===== src/rtl/exe_muldiv_pkg.sv =====
// Shared types and RV-M op encodings for the iterative multiply/divide unit.
package exe_muldiv_pkg;

    typedef enum logic [1:0] {
        ST_IDLE = 2'd0,
        ST_CALC = 2'd1,
        ST_DONE = 2'd2
    } muldiv_state_t;

    localparam logic [2:0] F3_MUL    = 3'd0;
    localparam logic [2:0] F3_MULH   = 3'd1;
    localparam logic [2:0] F3_MULHSU = 3'd2;
    localparam logic [2:0] F3_MULHU  = 3'd3;
    localparam logic [2:0] F3_DIV    = 3'd4;
    localparam logic [2:0] F3_DIVU   = 3'd5;
    localparam logic [2:0] F3_REM    = 3'd6;
    localparam logic [2:0] F3_REMU   = 3'd7;

    function automatic logic f3_a_signed(input logic [2:0] f);
        return (f == F3_MULH) || (f == F3_MULHSU) || (f == F3_DIV) || (f == F3_REM);
    endfunction

    function automatic logic f3_b_signed(input logic [2:0] f);
        return (f == F3_MULH) || (f == F3_DIV) || (f == F3_REM);
    endfunction

endpackage


===== src/rtl/exe_muldiv_unit_fwd_mux.sv =====
// Operand forwarding select: 0 picks the register value, k picks forwarded
// slice k-1, anything beyond the last source yields zero.
module exe_fwd_mux
    import exe_muldiv_pkg::*;
#(
    parameter int DATA_WIDTH = 32,
    parameter int N_FWD      = 2,
    parameter int FSEL_W     = $clog2(N_FWD + 1)
) (
    input  logic [DATA_WIDTH-1:0]       reg_data,
    input  logic [N_FWD*DATA_WIDTH-1:0] fwd_data,
    input  logic [FSEL_W-1:0]           sel,
    output logic [DATA_WIDTH-1:0]       data
);

    always_comb begin
        data = '0;
        if (sel == '0) begin
            data = reg_data;
        end
        for (int k = 1; k <= N_FWD; k++) begin
            if (sel == FSEL_W'(k)) begin
                data = fwd_data[(k-1)*DATA_WIDTH +: DATA_WIDTH];
            end
        end
    end

endmodule


===== src/rtl/exe_muldiv_unit.sv =====
// Iterative RV-M multiply/divide unit: one radix-2 step per cycle on operand
// magnitudes, sign fix-up on the final step, zero-divisor/overflow shortcuts.
//
//   state   | meaning
//   --------+-----------------------------------------------------------
//   ST_IDLE | ready for a new op (in_ready high)
//   ST_CALC | DATA_WIDTH shift-add / restoring-divide iterations
//   ST_DONE | result held on out_valid until out_ready (or flush)
module exe_muldiv_unit
    import exe_muldiv_pkg::*;
#(
    parameter int DATA_WIDTH = 32,
    parameter int N_FWD      = 2,
    parameter int FSEL_W     = $clog2(N_FWD + 1)
) (
    input  logic                        clk,
    input  logic                        rst,
    input  logic                        in_valid,
    output logic                        in_ready,
    input  logic [2:0]                  funct3,
    input  logic [DATA_WIDTH-1:0]       rs1_data,
    input  logic [DATA_WIDTH-1:0]       rs2_data,
    input  logic [N_FWD*DATA_WIDTH-1:0] fwd_data,
    input  logic [FSEL_W-1:0]           fwd_sel_a,
    input  logic [FSEL_W-1:0]           fwd_sel_b,
    input  logic [4:0]                  rd_addr_in,
    input  logic                        flush,
    output logic                        out_valid,
    input  logic                        out_ready,
    output logic [DATA_WIDTH-1:0]       result,
    output logic [4:0]                  rd_addr_out,
    output logic                        busy
);

    localparam int W     = DATA_WIDTH;
    localparam int CNT_W = $clog2(DATA_WIDTH);
    localparam logic [CNT_W-1:0] LAST_CNT = CNT_W'(DATA_WIDTH - 1);

    muldiv_state_t state, state_d;
    logic          accept, last_step;

    logic [W-1:0] opnd_a, opnd_b;

    exe_fwd_mux #(.DATA_WIDTH(DATA_WIDTH), .N_FWD(N_FWD), .FSEL_W(FSEL_W)) u_fwd_a (
        .reg_data (rs1_data),
        .fwd_data (fwd_data),
        .sel      (fwd_sel_a),
        .data     (opnd_a)
    );

    exe_fwd_mux #(.DATA_WIDTH(DATA_WIDTH), .N_FWD(N_FWD), .FSEL_W(FSEL_W)) u_fwd_b (
        .reg_data (rs2_data),
        .fwd_data (fwd_data),
        .sel      (fwd_sel_b),
        .data     (opnd_b)
    );

    // Accept-cycle decode: magnitudes, result signs and the two shortcut cases.
    logic         is_div, a_sign, b_sign, div_zero, div_ovf, special;
    logic [W-1:0] a_mag, b_mag, special_res;

    always_comb begin
        is_div   = funct3[2];
        a_sign   = opnd_a[W-1] && f3_a_signed(funct3);
        b_sign   = opnd_b[W-1] && f3_b_signed(funct3);
        a_mag    = a_sign ? -opnd_a : opnd_a;
        b_mag    = b_sign ? -opnd_b : opnd_b;
        div_zero = is_div && (opnd_b == '0);
        div_ovf  = ((funct3 == F3_DIV) || (funct3 == F3_REM))
                   && (opnd_a == {1'b1, {(W-1){1'b0}}}) && (opnd_b == '1);
        special  = div_zero || div_ovf;
        special_res = '0;
        if (div_zero) begin
            special_res = funct3[1] ? opnd_a : '1;
        end else if (div_ovf) begin
            special_res = funct3[1] ? '0 : opnd_a;
        end
    end

    // Iteration registers: {acc_hi, acc_lo} is product / {remainder, quotient}.
    logic [W-1:0]     acc_hi, acc_lo, op_m;
    logic [CNT_W-1:0] cnt;
    logic             is_div_q, want_rem_q, sel_hi_q, neg_q, neg_rem_q;
    logic [4:0]       rd_tag_q;
    logic [W-1:0]     result_q;

    logic [W:0]       mul_sum, rem_sh, rem_diff;
    logic [W-1:0]     hi_nx, lo_nx, quo, rem, final_res;
    logic [2*W-1:0]   prod, prod_s;

    always_comb begin
        mul_sum  = {1'b0, acc_hi} + (acc_lo[0] ? {1'b0, op_m} : '0);
        rem_sh   = {acc_hi, acc_lo[W-1]};
        rem_diff = rem_sh - {1'b0, op_m};
        if (is_div_q) begin
            if (!rem_diff[W]) begin
                hi_nx = rem_diff[W-1:0];
                lo_nx = {acc_lo[W-2:0], 1'b1};
            end else begin
                hi_nx = rem_sh[W-1:0];
                lo_nx = {acc_lo[W-2:0], 1'b0};
            end
        end else begin
            hi_nx = mul_sum[W:1];
            lo_nx = {mul_sum[0], acc_lo[W-1:1]};
        end
        prod   = {hi_nx, lo_nx};
        prod_s = neg_q ? -prod : prod;
        quo    = neg_q ? -lo_nx : lo_nx;
        rem    = neg_rem_q ? -hi_nx : hi_nx;
        if (is_div_q) begin
            final_res = want_rem_q ? rem : quo;
        end else begin
            final_res = sel_hi_q ? prod_s[2*W-1:W] : prod_s[W-1:0];
        end
    end

    always_ff @(posedge clk or posedge rst) begin
        if (rst) begin
            state <= ST_IDLE;
        end else begin
            state <= state_d;
        end
    end

    // Flush outranks every transition, including accept and completion.
    always_comb begin
        state_d   = state;
        accept    = 1'b0;
        last_step = 1'b0;
        case (state)
            ST_IDLE: begin
                if (!flush && in_valid) begin
                    accept  = 1'b1;
                    state_d = special ? ST_DONE : ST_CALC;
                end
            end
            ST_CALC: begin
                if (flush) begin
                    state_d = ST_IDLE;
                end else if (cnt == LAST_CNT) begin
                    last_step = 1'b1;
                    state_d   = ST_DONE;
                end
            end
            ST_DONE: begin
                if (flush || out_ready) begin
                    state_d = ST_IDLE;
                end
            end
            default: state_d = ST_IDLE;
        endcase
    end

    always_ff @(posedge clk or posedge rst) begin
        if (rst) begin
            acc_hi     <= '0;
            acc_lo     <= '0;
            op_m       <= '0;
            cnt        <= '0;
            is_div_q   <= 1'b0;
            want_rem_q <= 1'b0;
            sel_hi_q   <= 1'b0;
            neg_q      <= 1'b0;
            neg_rem_q  <= 1'b0;
            rd_tag_q   <= '0;
            result_q   <= '0;
        end else if (accept) begin
            acc_hi     <= '0;
            acc_lo     <= is_div ? a_mag : b_mag;
            op_m       <= is_div ? b_mag : a_mag;
            cnt        <= '0;
            is_div_q   <= is_div;
            want_rem_q <= funct3[1];
            sel_hi_q   <= |funct3[1:0];
            neg_q      <= a_sign ^ b_sign;
            neg_rem_q  <= a_sign;
            rd_tag_q   <= rd_addr_in;
            if (special) begin
                result_q <= special_res;
            end
        end else if ((state == ST_CALC) && !flush) begin
            acc_hi <= hi_nx;
            acc_lo <= lo_nx;
            cnt    <= last_step ? '0 : cnt + CNT_W'(1);
            if (last_step) begin
                result_q <= final_res;
            end
        end
    end

    assign in_ready    = (state == ST_IDLE);
    assign out_valid   = (state == ST_DONE);
    assign busy        = (state == ST_CALC) || (state == ST_DONE);
    assign result      = result_q;
    assign rd_addr_out = rd_tag_q;

endmodule


===== config.mk =====
export PLATFORM = asap7
export DESIGN_NAME = exe_muldiv_unit
export DESIGN_NICKNAME = d
export VERILOG_FILES = /design/src/rtl/exe_muldiv_pkg.sv /design/src/rtl/exe_muldiv_unit_fwd_mux.sv /design/src/rtl/exe_muldiv_unit.sv
export SDC_FILE = /design/constraint.sdc
export NUM_CORES = 1
export LEC_CHECK = 0
export BUFFER_PORTS_ARGS = -buffer_cell BUFx2_ASAP7_75t_R
export CAP_MARGIN = 20
export CELL_PAD_IN_SITES_DETAIL_PLACEMENT = 0
export CELL_PAD_IN_SITES_GLOBAL_PLACEMENT = 1
export CORE_ASPECT_RATIO = 0.8
export CORE_MARGIN = 1
export CORE_UTILIZATION = 40
export CORNER = BC
export CTS_BUF_LIST = BUFx16f_ASAP7_75t_R
export CTS_CLUSTER_SIZE = 30
export DETAILED_ROUTE_END_ITERATION = 10
export HOLD_SLACK_MARGIN = 3.0
export PLACE_DENSITY_LB_ADDON = 0.1
export SLEW_MARGIN = 20
export SYNTH_ARGS = -nofsm -noshare
export SYNTH_HDL_FRONTEND = slang
export SYNTH_HIERARCHICAL = 1
export SYNTH_MINIMUM_KEEP_SIZE = 0
export SYNTH_SLANG_ARGS = --single-unit

===== constraint.sdc =====
# times in ps, capacitances in fF
create_clock -name clk -period 1300 [get_ports clk]
set_clock_uncertainty 15 [all_clocks]
set_input_delay 65 -clock clk [delete_from_list [all_inputs] [get_ports clk]]
set_output_delay 65 -clock clk [all_outputs]
set_load 10 [all_outputs]

==> impl_metrics.json, run 1 <==
{
  "status": "completed",
  "yosys.cell_types.count": 50,
  "path_class": "in2reg",
  "wl_m4_um": 1460,
  "seq_area_frac_synth_pct": 16.6,
  "yosysTopAreaCellShare_pct": 16.6,
  "rows": 95,
  "p_per_area_nw_per_um2": 6830,
  "synth_flop_cell": "DFFASRHQNx1",
  "max_cap_violations": 0,
  "clk_latency_ps": 55,
  "r2r_start": "acc_hi[10]",
  "syn_area_um2": 332,
  "worst_setup_path_start_kind": "input pin",
  "synth_warnings": 34,
  "vdd_drop_max_uv": 2140,
  "required_ps": 1328,
  "grt_pass1_vias": 24500,
  "cp_cell_sequence": "BUFx2 -> INVx4 -> AND2x4 -> AO22x2 -> OR5x1 -> OR5x1 -> OR2x2 -> OR4x1 -> OR4x1 -> OR5x1 -> OR3x1 -> OR5x1 -> OR4x1 -> NOR2x2 -> NOR2x2 -> AND2x2 -> OR4x1 -> OA21x2",
  "cts_tree": "done",
  "htree_num_levels": 4,
  "ctsHoldBuffers": 0,
  "dp_hpwl_um": 9080,
  "placed_area_um2": 342,
  "timing.rr.end": "result[19]",
  "ys_ff_latch": 145,
  "fp.dieW_um": 34.2,
  "grt_usage_pct": 14.3,
  "synth_area_leaders": "DFFASRHQNx1, XNOR2x2, AO21x1",
  "path_clk_slew_ps": 14,
  "crit_arrival_ps": 710,
  "max_stage_delay_ps": 53,
  "min_period_over_period_pct": 52.5,
  "rrSetupSlack_ps": 639,
  "synth_top_area_cell": "DFFASRHQNx1",
  "fillers": 4453,
  "ant_nets": 0,
  "drc": 0,
  "grt_pass1_wl_um": 16200,
  "worstPathMaxFanout": 33,
  "slew-limit-headroom_pct": 27.4,
  "placed_cells": 3149,
  "path_buf_inv": 2,
  "async_reset_ff_share_pct": 100,
  "core_um2": 824,
  "viasPerCell": 9.20,
  "post_drt_wl_per_cell_um": 3.64,
  "syn2layout_area_growth_pct": 6.38,
  "p_leak_nw": 223,
  "cts_buffers": 17,
  "final_layout_size_suffix_gt1_share_pct": 42.4,
  "min_path_type": "in2async",
  "ios": 185,
  "slew_violations": 0,
  "dieArea_um2": 949,
  "dr.pass1.iters": 4,
  "end_kind": "flop",
  "critical_path.top_delay_family": "simple AND/OR/NAND/NOR gates",
  "drtIter0Drc": 756,
  "cts_max_path_buffers": 2,
  "vias": 29300,
  "m2Wirelength_um": 4790,
  "cp_slowest_cell": "AND2x2",
  "diodes": 0,
  "tightest_slew_ps": 232,
  "fp.dieH_um": 27.8,
  "fmax_mhz": 1470,
  "finalSetupTns_ps": 0,
  "grt_max_degree": 72,
  "gp_congestion": 0.632,
  "post-cts-setup-buffer-count": 0,
  "wirelength_um": 11600,
  "hold_viol": 0,
  "cts.sink_count": 145,
  "rsz0062_at_grt": "no",
  "start_util_pct": 40.2,
  "final_core_util_pct": 42.8,
  "io_buffers": 184,
  "syn_avg_cell_area_um2": 0.119,
  "route.m3.wl_um": 5120,
  "stdcell_count": 3183,
  "ff2ff_path_depth": 16,
  "fin_total_pwr_w": 0.00241,
  "fin_nets": 3079,
  "post_cts_resized": 0,
  "netlist_instances": 2793,
  "final_area_um2": 353,
  "root_buffer": "BUFx16f",
  "overflow": 0,
  "period_needed_ps": 682,
  "final-setup-viol-count": 0
}
cells in the final DEF (no fill, tap or decap), types with 39 or more instances in the layout:
master       synthesis  routed
AND2x2             288     288
AND3x1             147     147
AND4x1              55      54
AO21x1             323     323
AO22x2              62      62
AO32x1              39      39
AOI21x1             52      52
BUFx2              191     184
DFFASRHQNx1        145     145
INVx1              169     167
NAND2x1            172     172
NOR2x1              84      84
OA211x2             93      93
OA21x2             120     120
OAI21x1             48      48
OR2x2               68      68
OR3x1               98      98
TIEHIx1              1     145
XNOR2x2            200     200
XOR2x2              67      67
kinds of logic after synthesis:
logic type | after synthesis | synth area share, %
flops | 145 | 16.6
simple gates | 1001 | 27.7
buf+inv | 400 | 7.68
compound gates | 960 | 34.4
xor+xnor | 267 | 12.9
other cells | 1 | 0.0132
fa+ha+maj | 19 | 0.796
worst register-to-register path, stage delays in order (launching register included):
cell,delay [ps]
DFFASRHQNx1,82
INVx1,42
AO22x1,35
AO32x1,26
AO221x1,23
AO21x1,33
AOI211x1,16
BUFx3,30
XNOR2x2,64
OR3x1,41
AOI22x1,34
AND5x1,74
AND5x1,46
AO21x1,17
XOR2x2,26
AO221x1,23
OA21x2,17
stage by stage:
step | setup WS (ps) | hold WS [ps]
after floorplan | 683 | 21.9
after global placement | 590 | 23.5
after detailed placement | 581 | 24.0
after CTS | 633 | 10.3
after global routing | 603 | 11.8
final | 618 | 11.1
layer usage:
metal	share of wire, %	GRT usage (%)	vias up
M7	0	0	-
M6	0	0	2
M5	2.0	2.37	2
M4	13	5.81	234
M3	44	25.7	2243
M2	41	36.5	16600
M1	-	-	10200
power by group:
| group | leakage, nW | internal (W) | switching, W |
|---|---|---|---|
| clock | 7.21 | 0.000132 | 0.000107 |
| sequential | 16.6 | 0.000203 | 0.000114 |
| combinational | 199 | 0.000865 | 0.000990 |
cell usage after synthesis (11+ instances only):
| library cell | instances |
|---|---|
| AO211x2 | 12 |
| AND2x2 | 288 |
| AND4x1 | 55 |
| AO22x1 | 32 |
| BUFx3 | 20 |
| NAND3x1 | 13 |
| XOR2x2 | 67 |
| AND5x1 | 25 |
| OA21x2 | 120 |
| OR3x1 | 98 |
| AO22x2 | 62 |
| AO32x1 | 39 |
| AO222x2 | 12 |
| MAJx2 | 17 |
| BUFx2 | 191 |
| NOR2x1 | 84 |
| OA211x2 | 93 |
| AND3x1 | 147 |
| AOI21x1 | 52 |
| AOI211x1 | 20 |
| AO221x1 | 29 |
| OR5x1 | 15 |
| NAND2x1 | 172 |
| OR4x1 | 22 |
| OR2x2 | 68 |
| AO31x2 | 25 |
| AO21x1 | 323 |
| OAI22x1 | 33 |
| OAI21x1 | 48 |
| DFFASRHQNx1 | 145 |
| OA22x2 | 12 |
| XNOR2x2 | 200 |
| AOI22x1 | 21 |
| BUFx4f | 11 |
| INVx1 | 169 |
sequential cells by signal, indices dropped and copies added, names as in the netlist, 2 cells and up:
signal	count
cnt	5
rd_addr_out	5
result	32
op_m	32
state	2
acc_lo	32
acc_hi	32
worst max path at each step:
| stage | startpoint | depth (start not counted) | slack, ps | endpoint |
|---|---|---|---|---|
| floorplan | acc_lo[0] | 23 | 683 | result[23] |
| global placement | fwd_sel_b[1] | 18 | 590 | result[28] |
| detailed placement | fwd_sel_b[1] | 18 | 581 | result[1] |
| CTS | fwd_sel_b[1] | 18 | 633 | result[3] |
| global route | fwd_sel_b[1] | 18 | 603 | result[28] |
| finish | fwd_sel_b[1] | 18 | 618 | result[3] |
layout make-up:
cell class	instances	area (um^2)	share of cell area, %
multi-input combinational	2247	251	71.2
sequential	145	55.0	15.6
timing repair buffer	204	15.7	4.45
inverter	172	7.67	2.17
tap	238	6.94	1.97
tie	145	6.34	1.80
clock buffer	17	5.45	1.55
clock inverter	15	4.52	1.28
No activity file was read; power rests on OpenSTA's default activity.
==> run 2: changes to the inputs <==
==> constraint.sdc (replaced) <==
# times in ps, capacitances in fF
create_clock -name clk -period 550 [get_ports clk]
set_clock_uncertainty 15 [all_clocks]
set_input_delay 27.5 -clock clk [delete_from_list [all_inputs] [get_ports clk]]
set_output_delay 27.5 -clock clk [all_outputs]
set_load 10 [all_outputs]
==> impl_metrics.json, run 2 (same netlist as run 1, synthesis figures left out) <==
{
  "cp_cell_sequence": "INVx1 -> FAx1 -> MAJx2 -> MAJx2 -> AO21x1 -> AO21x1 -> AOI211x1 -> XNOR2x2 -> OR3x1 -> AOI22x1 -> BUFx3 -> AND4x1 -> AND4x1 -> AND3x1 -> AO21x1 -> OA21x2 -> OA33x2",
  "diodes": 0,
  "core_um2": 824,
  "gp_congestion": 0.616,
  "path_clk_slew_ps": 16,
  "final_core_util_pct": 44.4,
  "io_buffers": 184,
  "start_util_pct": 40.2,
  "grt_pass1_wl_um": 16400,
  "crit_arrival_ps": 562,
  "ios": 185,
  "overflow": 0,
  "finalSetupTns_ps": 0,
  "final_layout_size_suffix_gt1_share_pct": 45.5,
  "dr.pass1.iters": 4,
  "end_kind": "flop",
  "critical_path.top_delay_family": "compound AO/OA/AOI/OAI gates",
  "cp_slowest_cell": "DFFASRHQNx1",
  "setup_slack_ps": 11.4,
  "critPathLaunch": "op_m[1]",
  "drc": 0,
  "vias": 30100,
  "fin_total_pwr_w": 0.00595,
  "hold_viol": 0,
  "clk_latency_ps": 56,
  "rsz0062_at_grt": "no",
  "fin_nets": 3232,
  "status": "completed",
  "fillers": 4360,
  "p_leak_nw": 237,
  "grt_usage_pct": 14.4,
  "cts_tree": "done",
  "grt_pass1_vias": 25400,
  "period_needed_ps": 539,
  "r2r_start": "op_m[1]",
  "fp.dieH_um": 27.8,
  "slew-limit-headroom_pct": 27.2,
  "max_stage_delay_ps": 53,
  "vdd_drop_max_uv": 8180,
  "root_buffer": "BUFx16f",
  "multi_input_area_um2": 252,
  "tightest_slew_ps": 233,
  "required_ps": 574,
  "holdWs_ps": 6.80,
  "max_cap_violations": 0,
  "slew_violations": 0,
  "htree_num_levels": 4,
  "rows": 95,
  "cts.sink_count": 145,
  "min_path_type": "in2async",
  "dieArea_um2": 949,
  "worstPathMaxFanout": 10,
  "ant_nets": 0,
  "grt_max_degree": 93,
  "layout_commonest_cell": "AO21x1",
  "drtIter0Drc": 822,
  "fp.dieW_um": 34.2,
  "critPathMostFrequentCell": "AO21x1",
  "worst_setup_path_start_kind": "flop",
  "path_buf_inv": 2,
  "final-setup-viol-count": 0,
  "layout_common_cells": "AO21x1, AND2x2, BUFx2, XNOR2x2, NAND2x1",
  "regArea_um2": 55.0,
  "fmax_mhz": 1860,
  "min_period_over_period_pct": 97.9,
  "post_drt_wl_per_cell_um": 3.48,
  "p_per_area_nw_per_um2": 16200,
  "dp_hpwl_um": 9380,
  "viasPerCell": 9.02,
  "path_class": "reg2reg",
  "syn2layout_area_growth_pct": 10.5,
  "place_ws_ps": 1.90,
  "cts_buffers": 17,
  "cts_max_path_buffers": 2,
  "wirelength_um": 11600
}
## run 2: changes by cell type in the layout (fill, tap and decap cells not counted), sizes merged
cell and change:
BUF +153, CKINVDC -1, INV +1
## run 2: layout make-up
cell class,instances,area share [%]
Clock buffer,17,1.49
Timing Repair Buffer,357,7.91
Sequential cell,145,15.0
Tie cell,145,1.73
Inverter,172,2.09
Tap cell,238,1.89
Clock inverter,15,1.17
Multi-Input combinational cell,2247,68.7
## run 2: path summary, 6_finish.rpt
path	to	slack (ps)	depth (start not counted)
worst max-delay path	result[21]	11	17
worst min-delay path	cnt[3]	7	4
worst max register to register	result[21]	11	17
worst min register to register	result[17]	25	1
max in group asynchronous	acc_hi[7]	365	5
min in group clk	result[26]	12	4
## run 2: per-layer routing
| metal | routed length (um) | GRT usage [%] |
|---|---|---|
| M2 | 4840 | 37.1 |
| M3 | 5060 | 25.6 |
| M4 | 1440 | 5.45 |
| M5 | 261 | 2.54 |
| M6 | 5 | 0 |
| M7 | 0 | 0 |
## run 2: through the flow
step	std cells	instance area [um^2]
3_3_place_gp	3281	355
3_5_place_dp	3281	355
2_1_floorplan	2937	339
5_1_grt	3336	366
6_report	3336	366
4_1_cts	3336	366
## run 2: worst register-to-register path, delay by kind of cell, from the launching register on
family / cells / stage delay (ps)
adder cells (fa/ha/maj): 3 / 76
AO/OA/AOI/OAI: 7 / 146
flip-flops: 1 / 53
buffers and inverters: 2 / 45
AND/OR/NAND/NOR: 4 / 148
XOR/XNOR: 1 / 40
## run 2: what timing repair did
action,in CTS,in global routing
hold buffers,23,0
endpoints found under the hold margin,66,0
gates resized for setup,0,1
setup buffers,0,0
endpoints found under the setup margin,0,1
## run 2: where the power goes
part           switching [W]  internal [W]
registers           0.000153      0.000478
clock network       0.000255      0.000314
logic                0.00251       0.00224
total                0.00292       0.00303
==> run 3: changes to the inputs <==
--- a/config.mk
+++ b/config.mk
@@ -9,7 +9,7 @@
 export CAP_MARGIN = 20
 export CELL_PAD_IN_SITES_DETAIL_PLACEMENT = 0
 export CELL_PAD_IN_SITES_GLOBAL_PLACEMENT = 1
-export CORE_ASPECT_RATIO = 0.8
+export CORE_ASPECT_RATIO = 0.5
 export CORE_MARGIN = 1
 export CORE_UTILIZATION = 40
 export CORNER = BC
==> impl_metrics.json, run 3 (same netlist as run 1, synthesis figures left out) <==
{
  "cp_slowest_cell": "AND5x1",
  "worstPathMaxFanout": 28,
  "path_buf_inv": 1,
  "swShare_pct": 48.3,
  "rsz0062_at_grt": "no",
  "wl_m4_um": 1300,
  "critical_path.top_delay_family": "simple AND/OR/NAND/NOR gates",
  "gp_congestion": 0.613,
  "slew-limit-headroom_pct": 35.8,
  "max_cap_violations": 0,
  "path_class": "reg2reg",
  "start_util_pct": 40.3,
  "route.m3.wl_um": 4990,
  "crit_arrival_ps": 558,
  "cts_max_path_buffers": 2,
  "post_drt_wl_per_cell_um": 3.44,
  "critPathMostFrequentCell": "AO21x1",
  "internal_power_w": 0.00302,
  "tightest_slew_ps": 206,
  "clk_latency_ps": 58,
  "root_buffer": "BUFx16f",
  "combinationalPowerShare_pct": 80.3,
  "p_per_area_nw_per_um2": 16000,
  "fin_nets": 3260,
  "fillers": 4408,
  "min_period_over_period_pct": 97.1,
  "fmax_mhz": 1870,
  "core_um2": 823,
  "grt_pass1_vias": 24900,
  "status": "completed",
  "drtIter0Drc": 647,
  "setup_slack_ps": 15.9,
  "cts_tree": "done",
  "placed_area_um2": 354,
  "rows": 75,
  "switching_power_w": 0.00282,
  "min_path_type": "in2reg",
  "final-setup-viol-count": 0,
  "dr.pass1.iters": 4,
  "slew_violations": 0,
  "viasPerCell": 8.93,
  "cts.sink_count": 145,
  "finalSetupTns_ps": 0,
  "period_needed_ps": 534,
  "dp_hpwl_um": 9080,
  "fp.dieW_um": 42.7,
  "required_ps": 574,
  "max_stage_delay_ps": 58,
  "io_buffers": 184,
  "worst_setup_path_start_kind": "flop",
  "syn2layout_area_growth_pct": 10.0,
  "final_area_um2": 365,
  "diodes": 0,
  "overflow": 0,
  "seqPwrFrac_pct": 10.8,
  "final_layout_size_suffix_gt1_share_pct": 45.9,
  "cts_buffers": 17,
  "wirelength_um": 11400,
  "layout_commonest_cell": "AO21x1",
  "grt_usage_pct": 14.0,
  "end_kind": "flop",
  "vias": 29600,
  "vdd_drop_max_uv": 4250,
  "ant_nets": 0,
  "hold_viol": 0,
  "drc": 0,
  "grt_pass1_wl_um": 16100,
  "p_leak_nw": 238,
  "clkPwrFrac_pct": 9.0,
  "place_ws_ps": 5.16,
  "m2Wirelength_um": 4950,
  "grt_max_degree": 89,
  "cp_cell_sequence": "AND2x2 -> FAx1 -> MAJx2 -> MAJx2 -> AO21x1 -> AO21x1 -> AOI211x1 -> BUFx3 -> OR3x1 -> AND4x1 -> AOI22x1 -> AND5x1 -> AND5x1 -> AO21x1 -> XOR2x2 -> AO221x1 -> OA21x2",
  "dieArea_um2": 955,
  "layout_common_cells": "AO21x1, AND2x2, BUFx2, XNOR2x2, NAND2x1",
  "htree_num_levels": 4,
  "path_clk_slew_ps": 11,
  "fp.dieH_um": 22.4,
  "ios": 185
}
-- run 3: cell types whose count changed in the layout (fill, tap and decap cells not counted), sizes merged --
cell	before	now
BUF	374	402
CKINVDC	12	3
INV	175	184
-- run 3: worst paths after layout --
path | start | endpoint | slack [ps] | depth (start not counted)
min in group asynchronous | rst | result[17] | 26 | 7
max | acc_lo[31] | result[19] | 16 | 17
min | fwd_data[13] | result[13] | 12 | 4
max reg2reg | acc_lo[31] | result[19] | 16 | 17
min reg2reg | result[26] | result[26] | 25 | 1
max in group asynchronous | rst | acc_hi[5] | 408 | 8
-- run 3: per-layer routing --
metal	global-route usage, %	share of wire (%)	vias to the layer above
M1	-	-	10500
M2	36.3	43	16900
M3	25.1	44	1995
M4	5.10	11	155
M5	2.08	1.5	4
M6	0	0.0088	0
M7	0	0	-
-- run 3: what timing repair did --
item                                    in CTS  in global routing
endpoints found under the setup margin       0                  2
endpoints found under the hold margin       57                  0
setup buffers                                0                  1
resized for setup                            0                  0
hold buffers                                40                  0
-- run 3: worst min-delay path: stages --
cell and delay (ps):
BUFx2 11, AO22x2 19, OA21x2 18, AO32x1 15
-- run 3: area by class of cell --
cell class,instances,area [um^2],area share [%]
sequential,145,55.0,15.1
clock inverter,15,1.98,0.544
multi-input combinational,2247,251,69.0
clock buffer,17,5.45,1.50
timing repair buffer,385,31.3,8.59
inverter,172,7.67,2.10
tap,188,5.48,1.50
tie,145,6.34,1.74
-- run 3: power groups by stage --
stage	clock [W]	combinational [W]	sequential [W]
after detailed placement	0	0.00459	0.000639
final	0.000523	0.00469	0.000630
after floorplan	0	0.00398	0.000553
after global placement	0	0.00461	0.000638
after global routing	0.000542	0.00482	0.000638
after CTS	0.000529	0.00462	0.000632
-- run 3: through the flow --
stage / cells / utilization, % / power (W) / hold slack (ps)
final: 3314 / 44.3 / 0.00584 / 12.1
after floorplan: 2937 / - / 0.00453 / 19.4
after detailed placement: 3240 / 43.0 / 0.00523 / 22.8
after global routing: 3314 / 44.3 / 0.00600 / 10.6
after global placement: 3240 / 43.0 / 0.00524 / 22.6
after CTS: 3312 / 44.2 / 0.00578 / 3.01
